<file path="config.mk">
export PLATFORM = asap7
export DESIGN_NAME = ysyx_22041207_mem_arbiter
export DESIGN_NICKNAME = d
export VERILOG_FILES = /design/src/rtl/ysyx_22041207_mem_arbiter_pkg.sv /design/src/rtl/ysyx_22041207_age_counter.sv /design/src/rtl/ysyx_22041207_mem_arbiter.sv
export SDC_FILE = /design/constraint.sdc
export NUM_CORES = 1
export LEC_CHECK = 0
export ABC_AREA = 1
export BUFFER_PORTS_ARGS = -buffer_cell BUFx2_ASAP7_75t_R
export CAP_MARGIN = 10
export CORE_AREA = 1 1 22.9 23.1
export CORNER = BC
export CTS_CLUSTER_DIAMETER = 5
export DETAILED_ROUTE_END_ITERATION = 7
export DIE_AREA = 0 0 23.9 24.1
export PLACE_DENSITY = 0.5
export SLEW_MARGIN = 0
export SYNTH_ARGS = -nofsm -noshare
export SYNTH_HDL_FRONTEND = slang
export SYNTH_HIERARCHICAL = 1
export SYNTH_MINIMUM_KEEP_SIZE = 0
export SYNTH_SLANG_ARGS = --single-unit
</file>
<file path="constraint.sdc">
# times in ps, capacitances in fF
create_clock -name clk -period 290 [get_ports clk]
set_clock_uncertainty 5 [all_clocks]
set_input_delay 87 -clock clk [delete_from_list [all_inputs] [get_ports clk]]
set_output_delay 87 -clock clk [all_outputs]
set_load 5 [all_outputs]
</file>
<file path="src/rtl/ysyx_22041207_mem_arbiter_pkg.sv">
// ---------------------------------------------------------------------------
// ysyx_22041207_mem_arbiter_pkg
// Shared definitions for the three-way memory arbiter:
//   arb_state_e   - arbiter FSM states (IDLE, GNT_IF, GNT_MR, GNT_MW)
//   GID_*         - grant identifiers (numerically equal to the grant states)
//   pick_grant()  - priority decision taken in IDLE
// ---------------------------------------------------------------------------
package ysyx_22041207_mem_arbiter_pkg;

   typedef enum logic [1:0] {
      IDLE   = 2'd0,
      GNT_IF = 2'd1,
      GNT_MR = 2'd2,
      GNT_MW = 2'd3
   } arb_state_e;

   localparam logic [1:0] GID_NONE = 2'd0;
   localparam logic [1:0] GID_IF   = 2'd1;
   localparam logic [1:0] GID_MR   = 2'd2;
   localparam logic [1:0] GID_MW   = 2'd3;

   // Aged fetch first, then MEM write > MEM read > IF read.
   function automatic logic [1:0] pick_grant(input logic age_hit,
                                             input logic if_v,
                                             input logic mr_v,
                                             input logic mw_v);
      logic [1:0] gid;
      if (if_v && age_hit)  gid = GID_IF;
      else if (mw_v)        gid = GID_MW;
      else if (mr_v)        gid = GID_MR;
      else if (if_v)        gid = GID_IF;
      else                  gid = GID_NONE;
      return gid;
   endfunction

endpackage

</file>
<file path="src/rtl/ysyx_22041207_age_counter.sv">
// ---------------------------------------------------------------------------
// ysyx_22041207_age_counter
// Saturating wait-cycle counter for the pending IF read.
//   clk, rst : clock, asynchronous active-high reset
//   inc      : count one more waiting cycle (saturates at limit)
//   clr      : clear to zero (wins over inc)
//   limit    : saturation value; 0 disables hit
//   hit      : count has reached a non-zero limit
//   count    : current age
// ---------------------------------------------------------------------------
module ysyx_22041207_age_counter #(
   parameter int unsigned WIDTH = 4
) (
   input  logic             clk,
   input  logic             rst,
   input  logic             inc,
   input  logic             clr,
   input  logic [WIDTH-1:0] limit,
   output logic             hit,
   output logic [WIDTH-1:0] count
);

   always_ff @(posedge clk or posedge rst) begin
      if (rst)
         count <= '0;
      else if (clr)
         count <= '0;
      else if (inc && (count < limit))
         count <= count + WIDTH'(1);
   end

   assign hit = (limit != '0) && (count == limit);

endmodule

</file>
<file path="src/rtl/ysyx_22041207_mem_arbiter.sv">
// ---------------------------------------------------------------------------
// ysyx_22041207_mem_arbiter
// Arbitrates one shared memory port between IF read, MEM read and MEM write.
// Fixed priority MEM write > MEM read > IF read, with an aging override so a
// pending fetch wins once it has waited STARVE_LIMIT cycles.
//   clk, rst          : clock, asynchronous active-high reset
//   if_r_*            : IF read requester (request, address/size, read data)
//   mem_r_*           : MEM read requester (same signal set as if_r_*)
//   mem_w_*           : MEM write requester (request, addr/data/strb, done)
//   s_r_*             : shared read port toward the AXI bridge
//   s_w_*             : shared write port toward the AXI bridge
// All outputs are 0 while in IDLE; the granted requester is forwarded
// combinationally until its completion handshake (or an abort before
// acceptance).
// ---------------------------------------------------------------------------
module ysyx_22041207_mem_arbiter
   import ysyx_22041207_mem_arbiter_pkg::*;
#(
   parameter int unsigned DATA_WIDTH   = 64,
   parameter int unsigned ADDR_WIDTH   = 64,
   parameter int unsigned STARVE_LIMIT = 8,
   parameter int unsigned AGE_WIDTH    = 4
) (
   input  logic                    clk,
   input  logic                    rst,
   // IF read
   input  logic                    if_r_valid_i,
   output logic                    if_r_ready_o,
   input  logic [ADDR_WIDTH-1:0]   if_r_addr_i,
   input  logic [7:0]              if_r_size_i,
   output logic [DATA_WIDTH-1:0]   if_r_data_o,
   output logic                    if_r_data_valid_o,
   input  logic                    if_r_data_ready_i,
   // MEM read
   input  logic                    mem_r_valid_i,
   output logic                    mem_r_ready_o,
   input  logic [ADDR_WIDTH-1:0]   mem_r_addr_i,
   input  logic [7:0]              mem_r_size_i,
   output logic [DATA_WIDTH-1:0]   mem_r_data_o,
   output logic                    mem_r_data_valid_o,
   input  logic                    mem_r_data_ready_i,
   // MEM write
   input  logic                    mem_w_valid_i,
   output logic                    mem_w_ready_o,
   input  logic [ADDR_WIDTH-1:0]   mem_w_addr_i,
   input  logic [DATA_WIDTH-1:0]   mem_w_data_i,
   input  logic [DATA_WIDTH/8-1:0] mem_w_strb_i,
   output logic                    mem_w_done_o,
   input  logic                    mem_w_done_ready_i,
   // shared read port
   output logic                    s_r_valid_o,
   input  logic                    s_r_ready_i,
   output logic [ADDR_WIDTH-1:0]   s_r_addr_o,
   output logic [7:0]              s_r_size_o,
   input  logic [DATA_WIDTH-1:0]   s_r_data_i,
   input  logic                    s_r_data_valid_i,
   output logic                    s_r_data_ready_o,
   // shared write port
   output logic                    s_w_valid_o,
   input  logic                    s_w_ready_i,
   output logic [ADDR_WIDTH-1:0]   s_w_addr_o,
   output logic [DATA_WIDTH-1:0]   s_w_data_o,
   output logic [DATA_WIDTH/8-1:0] s_w_strb_o,
   input  logic                    s_w_done_i,
   output logic                    s_w_done_ready_o
);

   arb_state_e state, state_nxt;
   logic       accepted;
   logic       grant_valid, grant_hs, grant_done;
   logic       age_inc, age_clr, age_hit;
   logic [AGE_WIDTH-1:0] age_count;

   // ---------------- state register + accepted flag -----------------------
   always_ff @(posedge clk or posedge rst) begin
      if (rst) begin
         state    <= IDLE;
         accepted <= 1'b0;
      end else begin
         state    <= state_nxt;
         accepted <= (state_nxt == IDLE) ? 1'b0 : (accepted | grant_hs);
      end
   end

   // ---------------- next state + forwarding ------------------------------
   always_comb begin
      state_nxt          = state;
      grant_valid        = 1'b0;
      grant_hs           = 1'b0;
      grant_done         = 1'b0;
      if_r_ready_o       = 1'b0;
      if_r_data_o        = '0;
      if_r_data_valid_o  = 1'b0;
      mem_r_ready_o      = 1'b0;
      mem_r_data_o       = '0;
      mem_r_data_valid_o = 1'b0;
      mem_w_ready_o      = 1'b0;
      mem_w_done_o       = 1'b0;
      s_r_valid_o        = 1'b0;
      s_r_addr_o         = '0;
      s_r_size_o         = '0;
      s_r_data_ready_o   = 1'b0;
      s_w_valid_o        = 1'b0;
      s_w_addr_o         = '0;
      s_w_data_o         = '0;
      s_w_strb_o         = '0;
      s_w_done_ready_o   = 1'b0;

      unique case (state)
         IDLE: begin
            state_nxt = arb_state_e'(pick_grant(age_hit, if_r_valid_i,
                                                mem_r_valid_i, mem_w_valid_i));
         end
         GNT_IF: begin
            s_r_valid_o       = if_r_valid_i;
            s_r_addr_o        = if_r_addr_i;
            s_r_size_o        = if_r_size_i;
            s_r_data_ready_o  = if_r_data_ready_i;
            if_r_ready_o      = s_r_ready_i;
            if_r_data_o       = s_r_data_i;
            if_r_data_valid_o = s_r_data_valid_i;
            grant_valid       = if_r_valid_i;
            grant_hs          = if_r_valid_i && s_r_ready_i;
            grant_done        = s_r_data_valid_i && if_r_data_ready_i;
         end
         GNT_MR: begin
            s_r_valid_o        = mem_r_valid_i;
            s_r_addr_o         = mem_r_addr_i;
            s_r_size_o         = mem_r_size_i;
            s_r_data_ready_o   = mem_r_data_ready_i;
            mem_r_ready_o      = s_r_ready_i;
            mem_r_data_o       = s_r_data_i;
            mem_r_data_valid_o = s_r_data_valid_i;
            grant_valid        = mem_r_valid_i;
            grant_hs           = mem_r_valid_i && s_r_ready_i;
            grant_done         = s_r_data_valid_i && mem_r_data_ready_i;
         end
         GNT_MW: begin
            s_w_valid_o      = mem_w_valid_i;
            s_w_addr_o       = mem_w_addr_i;
            s_w_data_o       = mem_w_data_i;
            s_w_strb_o       = mem_w_strb_i;
            s_w_done_ready_o = mem_w_done_ready_i;
            mem_w_ready_o    = s_w_ready_i;
            mem_w_done_o     = s_w_done_i;
            grant_valid      = mem_w_valid_i;
            grant_hs         = mem_w_valid_i && s_w_ready_i;
            grant_done       = s_w_done_i && mem_w_done_ready_i;
         end
      endcase

      // Release on completion; abort only if the request was never accepted.
      if ((state != IDLE) && ((!accepted && !grant_valid) || grant_done))
         state_nxt = IDLE;
   end

   // ---------------- IF aging ---------------------------------------------
   assign age_inc = if_r_valid_i && (state != GNT_IF);
   assign age_clr = !if_r_valid_i || ((state == IDLE) && (state_nxt == GNT_IF));

   ysyx_22041207_age_counter #(
      .WIDTH (AGE_WIDTH)
   ) u_age (
      .clk   (clk),
      .rst   (rst),
      .inc   (age_inc),
      .clr   (age_clr),
      .limit (AGE_WIDTH'(STARVE_LIMIT)),
      .hit   (age_hit),
      .count (age_count)
   );

endmodule
</file>
Word level (Yosys, flattened, before mapping)
Cells that the tools add are included.
Cells by class
  $add $sub $neg: 1
  $mul: 0
  divide/modulo/power cells: 0
  magnitude comparators: 1
  equal/unequal tests: 6
  shifts and indexed selects: 0
  mux-type cells: 29
  bitwise gates (word level): 1
  reduce and logical (&&, ||, !) cells: 21
Operator list (number)
  64-bit 2-to-1 mux: 4
  64-bit one-hot mux with 2 select lines: 1
  8-bit one-hot mux with 2 select lines: 1
  1-bit logical AND: 12
  1-bit 2-to-1 mux: 10
  2-bit 2-to-1 mux: 5
  1-bit one-hot mux with 3 select lines: 3
  4-bit 2-to-1 mux: 2
  8-bit 2-to-1 mux: 1
  4-bit by 1-bit adder with 4-bit output, second input constant: 1
  2-bit by 1-bit equality test with 1-bit output, second input constant: 2
  2-bit equality test, second input constant: 2
  4-bit equality test, second input constant: 1
  2-bit zero test: 2
  4-bit less-than comparator, second input constant: 1
  1-bit one-hot mux with 2 select lines: 2
  2-bit nonzero test: 2
  1-bit zero test: 3
  1-bit logical OR: 2
  2-bit by 1-bit inequality test with 1-bit output, second input constant: 1
  1-bit bitwise OR: 1
Word-level totals
  bits in registers: 7
  bits in latches: 0
  memory bits (writable): 0
  ROM bits: 0
  bits of input ports: 356
  logic and storage cells: 62
  memories: 0

Depth between registers and ports, before layout
Gate-level depths: netlist of run 1.
  word-level depth: 11
  gate-level depth with buffers: 12

Cells and area by module
The synthesis of run 1 kept the hierarchy.
By module, submodules not included
  ysyx_22041207_mem_arbiter: instances 1, cells an instance 511, area each 46.131 um^2, seq. area each 1.137 um^2
  ysyx_22041207_age_counter: instances 1, cells an instance 58, area each 7.363 um^2, seq. area each 1.516 um^2

Worst setup path after synthesis of run 1
Ideal clock, no wire load.
  path kind: flip-flop to output port
  from: register state[1]
  to: output mem_r_data_o[10]
  arrival time: 152.5 ps
  required time: 198.0 ps
  setup slack: 45.5 ps
  stages on the path, launching flop included: 7
  buffers on the path: 3
  cells stage by stage: DFFASRHQNx1 BUFx12f INVx6 NAND2x2 BUFx3 BUFx3 NOR2x1
On the way
  cells in the longest elaborated chain, start to end: 2
RTL lines
  start, declared: RTL line ysyx_22041207_mem_arbiter.sv:68  | arb_state_e state, state_nxt;
  start signal, assigned: RTL line ysyx_22041207_mem_arbiter.sv:80  | state <= state_nxt;
  2-bit equality test: RTL line ysyx_22041207_mem_arbiter.sv:109  | unique case (state)
  64-bit 2-to-1 mux: RTL line ysyx_22041207_mem_arbiter.sv:109
  end, declared: RTL line ysyx_22041207_mem_arbiter.sv:39  | output logic [DATA_WIDTH-1:0] mem_r_data_o,
No other way between the ends.

Worst setup path after layout of run 1
  from: register state[1]
  to: output s_w_data_o[58]
On the way
  cells in the longest elaborated chain, start to end: 2
RTL lines
  2-bit equality test: RTL line ysyx_22041207_mem_arbiter.sv:109
  64-bit 2-to-1 mux: RTL line ysyx_22041207_mem_arbiter.sv:109
  end, declared: RTL line ysyx_22041207_mem_arbiter.sv:62  | output logic [DATA_WIDTH-1:0] s_w_data_o,
No other way between the ends.

==> metrics, run 1 <==
outcome=finished with violations; violated checks=setup timing; First DRT Iteration DRCs=79; RePlAce Congestion=0.6186; final period utilization=103.4%; max cap viols=0; Setup crit end kind=output pin; I/O Pins=702; post-layout net count=1641; wire per inst=2.826 um; Total GRT Usage=7.619%; most common cell after layout, fill and taps aside=BUFx2; HP Start=u_age/count[1]; Period minus WS final=299.8 ps; H-tree Lvls=1; CP cell instances=BUFx6f > BUFx6f > NOR2x2 > BUFx6f > BUFx12f > AND2x2 > BUFx2; worst slew pin tran=80.29 ps; routed wire length=4086 um; Setup CP Type=flop to output pin; worst stage delay on the critical path=42 ps; Vias/cell=5.805; most frequent cells in the layout=573 x BUFx2, 131 x NOR2x1, 129 x AND2x2; Worst Hold Class=flop to flop; fmax=3336 MHz; row cnt=81; Core Util, Final=25.26%; mean post-synth cell area=0.09419 sq um; Leakage=0.08168 uW; global route total overflow=0; CTS tree=done; die area=576.0 sq um; via count=8394; clock slew at reported path FFs=8 ps; delay-heaviest family, CP=buffers and inverters; RSZ-0062 raised after global routing=true; total clock buffers created by CTS=3; core area=478.3 sq um; most used cell, CP=BUFx6f; Area Overhead vs Synth=126.2%; CTS sink cnt=7; Cell Pwr Density=28990 nW/um^2; crit path buf inv count=5; Setup Viol. Count Final=37; initial core utilization=11.17%; reg2reg path depth=14; RR Startpoint=state[1]; Antenna Cells=0; I/O Buffers=701; post-route ant nets=0; vias in the first global route=8164; fin. max-slew vios=0; final hold vios=0; reg2reg end=u_age/count[0]; Slowest-stage cell, CP=DFFASRHQNx1; worst-path fanout max=27; worst skew pair latency=32 ps; CP required=198 ps; worst hold stages=2; clk buf depth=2; DIE WIDTH=23.90 um; Hold Path Sink=u_age/count[1]; final hold slack=52.55 ps; first-pass GRT wire length=5313 um; drt first pass iters=4; Die Y=24.10 um; Startpoint Class=flop; Slew HR=74.91%; root buffer cell=BUFx8; total of warnings raised by yosys=33; synthesized instance count=567; crit path DAT=208 ps; HPWL Detailed=3593 um; setup slack, reg-to-reg=34 ps; Worst VDD drop=13400 uV; drt drc=0; worst setup margin=-9.779 ps; share of layout cells above drive strength 1=76.71%; Post-Syn Area=53.41 sq um; largest net degree at the start of global routing=55
## worst reg2reg max path: cells and delay by family (launching register included)
| family | cells | stage delay, ps |
|---|---|---|
| AOI/OAI and AO/OA | 3 | 45 |
| buffers and inverters | 5 | 87 |
| DFF | 1 | 42 |
| and+or+nand+nor | 6 | 64 |
## stage by stage
step                setup TNS, ps  total power (uW)  instance area, sq um  instances  worst slack [ps]
floorplan                       0              1997                 54.06        582             45.51
global placement                0              2863                 108.5       1421             17.04
detailed placement              0              2861                 108.5       1421             14.19
CTS                        -88.75              2975                 109.8       1427            -2.329
global route               -843.2              3621                 120.8       1446            -12.91
finish                     -144.3              3502                 120.8       1446            -9.779
## how the worst max path moves through the flow
stage                             to  cells past startpoint  startpoint  slack, ps
CTS                    s_w_addr_o[6]                      6    state[1]         -2
finish                s_w_data_o[58]                      7    state[1]        -10
global placement      s_w_data_o[53]                      5    state[1]         17
floorplan           mem_r_data_o[10]                      6    state[1]         46
detailed placement     s_w_addr_o[6]                      5    state[1]         14
global route          s_w_data_o[58]                      7    state[0]        -13
## layout make-up
cell class / count / area [sq um]
Clock buffer: 4 / 0.5978
Tap cell: 162 / 4.724
Timing Repair Buffer: 747 / 63.51
Multi-Input combinational cell: 422 / 44.47
Tie cell: 18 / 0.7873
Fill cell: 2182 / 357.5
Sequential cell: 7 / 2.654
Inverter: 86 / 4.053
## state kept, by name (all words and copies together), names as in the netlist
name and count:
accepted 1, state 2, u_age/count 4
## per-layer routing
layer | GRT usage, % | wire length (um)
M2 | 13.35 | 1212
M3 | 13.10 | 1600
M4 | 6.602 | 776
M5 | 5.163 | 496
M6 | 0 | 0
M7 | 0 | 0
## timing repair
item                                    CTS  global route
endpoints found under the setup margin  259           255
setup buffers                             2            10
pin swaps                                 2            41
cloned                                    0             9
gates resized for setup                  13           358
hold buffers                              0             0
## power breakdown
part           switching, uW  internal (uW)
clock network           15.9           51.0
registers               10.5           44.9
logic                   1890           1490
total                   1920           1580
Power figures use the tool's default switching activity.
==> inputs of run 2 (changes only) <==
--- a/config.mk
+++ b/config.mk
@@ -10,6 +10,7 @@
 export CAP_MARGIN = 10
 export CORE_AREA = 1 1 22.9 23.1
 export CORNER = BC
+export CTS_BUF_LIST = BUFx16f_ASAP7_75t_R
 export CTS_CLUSTER_DIAMETER = 5
 export DETAILED_ROUTE_END_ITERATION = 7
 export DIE_AREA = 0 0 23.9 24.1
==> constraint.sdc (replaced) <==
# times in ps, capacitances in fF
create_clock -name clk -period 320 [get_ports clk]
set_clock_uncertainty 5 [all_clocks]
set_input_delay 96 -clock clk [delete_from_list [all_inputs] [get_ports clk]]
set_output_delay 96 -clock clk [all_outputs]
set_load 5 [all_outputs]
==> run 2 against run 1 <==
Against the previous run: count of clock-buffer cells in the layout is 1 lower; utilization is 2.4 points lower; design area is 9.5% lower; flip-flop and latch count stayed put; setup slack better by 22 ps; the flow now finishes without violations; total power is 24% lower; register-to-register slack better by 16 ps; sequential share of layout area is 0.23 points higher; critical path depth stayed put; largest power group unchanged; first-iteration DRC count is 6.3% higher; largest cell class unchanged; critical endpoint is now s_r_size_o[7].
==> metrics, run 2 (synthesis results as in run 1) <==
outcome=completed; worst stage delay on the critical path=40 ps; global route total overflow=0; RR Startpoint=state[1]; Worst Hold Class=flop to flop; H-tree Lvls=1; worst slew pin tran=67.17 ps; row cnt=81; Logic pwr share=94.1%; largest net degree at the start of global routing=59; fin. max-slew vios=0; Total GRT Usage=7.448%; Cell Pwr Density=24470 nW/um^2; Worst VDD drop=8852 uV; delay-heaviest family, CP=buffers and inverters; fraction of power spent switching nets=60.93%; setup slack, reg-to-reg=50 ps; I/O Buffers=701; most common cell after layout, fill and taps aside=BUFx2; die area=576.0 sq um; most used cell, CP=BUFx6f; largest registers=u_age/count x4, state x2, accepted x1; RePlAce Congestion=0.6368; CTS tree=done; I/O Pins=702; Reg power frac=1.9%; routed wire length=3875 um; Vias/cell=5.689; Die Y=24.10 um; Leakage=0.06637 uW; worst-path fanout max=16; Slew HR=79.01%; HPWL Detailed=3515 um; First DRT Iteration DRCs=84; Core Util, Final=22.85%; post-route ant nets=0; CTS Hold Bufs=0; clk buf depth=2; total clock buffers created by CTS=3; worst skew pair latency=27 ps; Slowest-stage cell, CP=DFFASRHQNx1; CP required=219 ps; crit path buf inv count=5; Setup CP Type=flop to output pin; DIE WIDTH=23.90 um; Setup Viol. Count Final=0; CP cell instances=BUFx6f > INVx6 > NAND2x2 > INVx2 > BUFx6f > AO22x1 > BUFx2; reg2reg path depth=13; CTS sink cnt=7; DP Area=107.9 sq um; Period minus WS final=307.6 ps; drt drc=0; fmax=3251 MHz; Net Switching=1629 uW; clock slew at reported path FFs=6 ps; root buffer cell=BUFx16f; CTS-repair resized insts=0; Antenna Cells=0; setup TNS=0 ps; most frequent cells in the layout=702 x BUFx2, 144 x AND2x2, 138 x NOR2x1; Design Area, Final=109.3 sq um; final hold vios=0; CP endpoint=s_r_size_o[7]; initial core utilization=11.17%; Critical Path Stages=7; drt first pass iters=3; final period utilization=96.12%; Startpoint Class=flop; max cap viols=0; Area Overhead vs Synth=104.6%; wire per inst=2.723 um; max reg flops=4; via count=8096; clock power share=4.0%; Setup crit end kind=output pin; final hold slack=50.94 ps; register name with the most flops=u_age/count; vias in the first global route=8251; first-pass GRT wire length=5217 um; RSZ-0062 raised after global routing=false; reg2reg end=u_age/count[0]; internal power=1045 uW; post-layout net count=1618; crit path launch=state[1]; share of layout cells above drive strength 1=71.21%; crit path DAT=207 ps; core area=478.3 sq um
## run 2: power groups by stage
stage	clock network, uW	logic [uW]	registers [uW]
6_report	107	2510	51.9
3_3_place_gp	0	2510	62.6
2_1_floorplan	0	1760	47.9
4_1_cts	107	2540	51.9
5_1_grt	109	2610	52.5
3_5_place_dp	0	2510	62.3
## run 2: per-stage QoR
step | cells | power, uW | worst slack (ps)
3_3_place_gp | 1416 | 2574 | 24.58
6_report | 1423 | 2674 | 12.40
4_1_cts | 1422 | 2699 | 6.425
2_1_floorplan | 582 | 1810 | 66.51
5_1_grt | 1423 | 2775 | 0.7487
3_5_place_dp | 1416 | 2572 | 25.46
## run 2: how the worst min path moves through the flow
stage	startpoint	end	cells after the start
floorplan	u_age/count[1]	u_age/count[1]	2
CTS	u_age/count[1]	u_age/count[1]	1
global placement	u_age/count[1]	u_age/count[1]	1
global route	u_age/count[1]	u_age/count[1]	1
finish	u_age/count[1]	u_age/count[1]	1
detailed placement	u_age/count[1]	u_age/count[1]	1
## run 2: final cells by class
type | count | area [sq um]
Clock inverter | 1 | 0.04374
Sequential cell | 7 | 2.654
Tap cell | 162 | 4.724
Clock buffer | 3 | 0.9623
Multi-Input combinational cell | 422 | 42.37
Fill cell | 2187 | 369.0
Inverter | 86 | 3.995
Timing Repair Buffer | 724 | 53.74
Tie cell | 18 | 0.7873
## run 2: worst reg2reg max path: cells and delay by family (launching register included)
family | cells | stage delay, ps
buffers and inverters | 4 | 86
and+or+nand+nor | 5 | 69
AOI/OAI and AO/OA | 4 | 57
DFF | 1 | 40
## run 2: timing repair
action	CTS	global route
cloned	0	1
setup buffers	2	0
setup endpoints to repair	1	1
## run 2: per-layer routing
layer	routed length [um]	global-route usage, %
M5	554	5.723
M6	0	0.02159
M4	800	7.097
M7	0	0
M3	1398	12.12
M2	1121	12.68
==> inputs of run 3 (changes only) <==
--- a/config.mk
+++ b/config.mk
@@ -15,6 +15,7 @@
 export DETAILED_ROUTE_END_ITERATION = 7
 export DIE_AREA = 0 0 23.9 24.1
 export PLACE_DENSITY = 0.5
+export REMOVE_ABC_BUFFERS = 1
 export SLEW_MARGIN = 0
 export SYNTH_ARGS = -nofsm -noshare
 export SYNTH_HDL_FRONTEND = slang
==> run 3 against run 2 <==
Against the previous run: non-clock buffer count fell by 2; via count rose by 2.6%; utilization fell by 0.11 points; total power fell by 0.50%; routed wire length rose by 9.2%.
==> metrics, run 3 (synthesis results as in run 1) <==
register name with the most flops=u_age/count; core area=478.3 sq um; Worst Hold Class=flop to flop; reg2reg end=u_age/count[0]; Setup Viol. Count Final=0; outcome=completed; Worst VDD drop=10780 uV; worst-path fanout max=46; DP Area=107.3 sq um; worst hold stages=1; Leakage=0.06558 uW; first-pass GRT wire length=5544 um; routed wire length=4232 um; worst skew pair latency=28 ps; Reg power frac=2.0%; Net Switching=1627 uW; largest net degree at the start of global routing=47; Slew HR=63.67%; reg2reg path depth=10; clock slew at reported path FFs=6 ps; drt drc=0; RSZ-0062 raised after global routing=false; H-tree Lvls=1; total clock buffers created by CTS=3; I/O Buffers=701; crit path buf inv count=5; Seq. cell area=2.654 sq um; internal power=1033 uW; RePlAce Congestion=0.6214; global route total overflow=0; clock power share=4.0%; Total GRT Usage=8.161%; I/O Pins=702; row cnt=81; Hold Path Sink=u_age/count[1]; worst slew pin tran=116.3 ps; Logic pwr share=94.0%; CP required=219 ps; Core Util, Final=22.74%; Setup crit end kind=output pin; via count=8303; post-layout net count=1616; Antenna Cells=0; initial core utilization=11.17%; Design Area, Final=108.8 sq um; die area=576.0 sq um; max reg flops=4; Cell Pwr Density=24460 nW/um^2; CP cell instances=BUFx6f > INVx6 > NAND2x2 > INVx2 > BUFx3 > AO22x1 > BUFx2; share of layout cells above drive strength 1=71.17%; max cap viols=0; wire per inst=2.978 um; Finished Layout Cells=1421; root buffer cell=BUFx16f; final hold vios=0; HPWL Detailed=3869 um; HP Start=u_age/count[1]; drt first pass iters=4; RR Startpoint=u_age/count[3]; Setup CP Type=flop to output pin; vias in the first global route=7980; DP Cell Count=1414; clk buf depth=2; setup slack, reg-to-reg=58 ps; CTS Hold Bufs=0; crit path DAT=209 ps; most common cell after layout, fill and taps aside=BUFx2; final hold slack=50.35 ps; First DRT Iteration DRCs=71; Die Y=24.10 um; CTS sink cnt=7; final period utilization=96.77%; CTS tree=done; Design Power=2660 uW; post-route ant nets=0; worst stage delay on the critical path=44 ps; Vias/cell=5.843; DIE WIDTH=23.90 um; fraction of power spent switching nets=61.17%; Slowest-stage cell, CP=DFFASRHQNx1; fillcell total=2232; Startpoint Class=flop; Area Overhead vs Synth=103.6%; most frequent cells in the layout=701 x BUFx2, 144 x AND2x2, 138 x NOR2x1; delay-heaviest family, CP=buffers and inverters; fmax=3229 MHz; fin. max-slew vios=0; largest registers=u_age/count x4, state x2, accepted x1; Period minus WS final=309.7 ps; area occupied by multi-input gates=42.37 sq um
[run 3: cell count changes in the layout (fill, tap and decap cells not counted)]
cell,change
BUFx6f,-8
BUFx4f,+3
BUFx3,+3
BUFx4,+1
BUFx2,-1
[run 3: layout make-up]
class / instances / share of cell area [%]
inverter: 86 / 3.673
clock inverter: 1 / 0.04022
multi-input combinational: 422 / 38.96
timing repair buffer: 722 / 48.93
tie: 18 / 0.7240
tap: 162 / 4.344
clock buffer: 3 / 0.8848
sequential: 7 / 2.440
[run 3: what timing repair did]
item	CTS	global route
resized for setup	2	3
setup endpoints to repair	99	65
hold endpoints to repair	0	0
cloned	0	0
setup buffers	2	1
[run 3: worst register-to-register path, stage delays in order, from the launching register on]
cell and delay [ps]:
DFFASRHQNx1 64, XNOR2x1 25, NOR2x2 17, OA211x2 30
AO21x1 17, OA21x2 19, AOI21x1 12, OAI21x1 18
INVx1 19, OAI21x1 15, NOR2x2 8
[run 3: power by group through the flow]
stage / combinational [uW] / sequential [uW] / clock [uW]
final: 2500 / 53.4 / 106
after global routing: 2590 / 54.2 / 109
after floorplan: 1690 / 69.8 / 0
after CTS: 2520 / 54.6 / 107
after global placement: 2500 / 60.7 / 0
after detailed placement: 2490 / 60.6 / 0
[run 3: layer usage]
| layer | routed length [um] | GRT usage (%) |
|---|---|---|
| M2 | 1415 | 16.23 |
| M3 | 1443 | 12.33 |
| M4 | 829 | 7.165 |
| M5 | 544 | 5.591 |
| M6 | 0 | 0 |
| M7 | 0 | 0 |
[run 3: worst max-delay path by stage]
stage,cells past startpoint,slack [ps],start,end
2_1_floorplan,3,-128,state[1],s_r_addr_o[0]
3_3_place_gp,5,26,state[0],mem_r_data_o[20]
3_5_place_dp,5,24,state[0],mem_r_data_o[51]
4_1_cts,7,6,state[1],s_r_size_o[3]
5_1_grt,7,2,state[0],s_r_addr_o[8]
6_report,7,10,state[0],s_r_size_o[3]
[run 3: through the flow]
step                      TNS, ps  worst slack, ps
final                           0            10.34
after global routing            0            2.292
after CTS                       0            5.859
after detailed placement        0            24.45
after global placement          0            25.70
after floorplan            -18026           -128.1
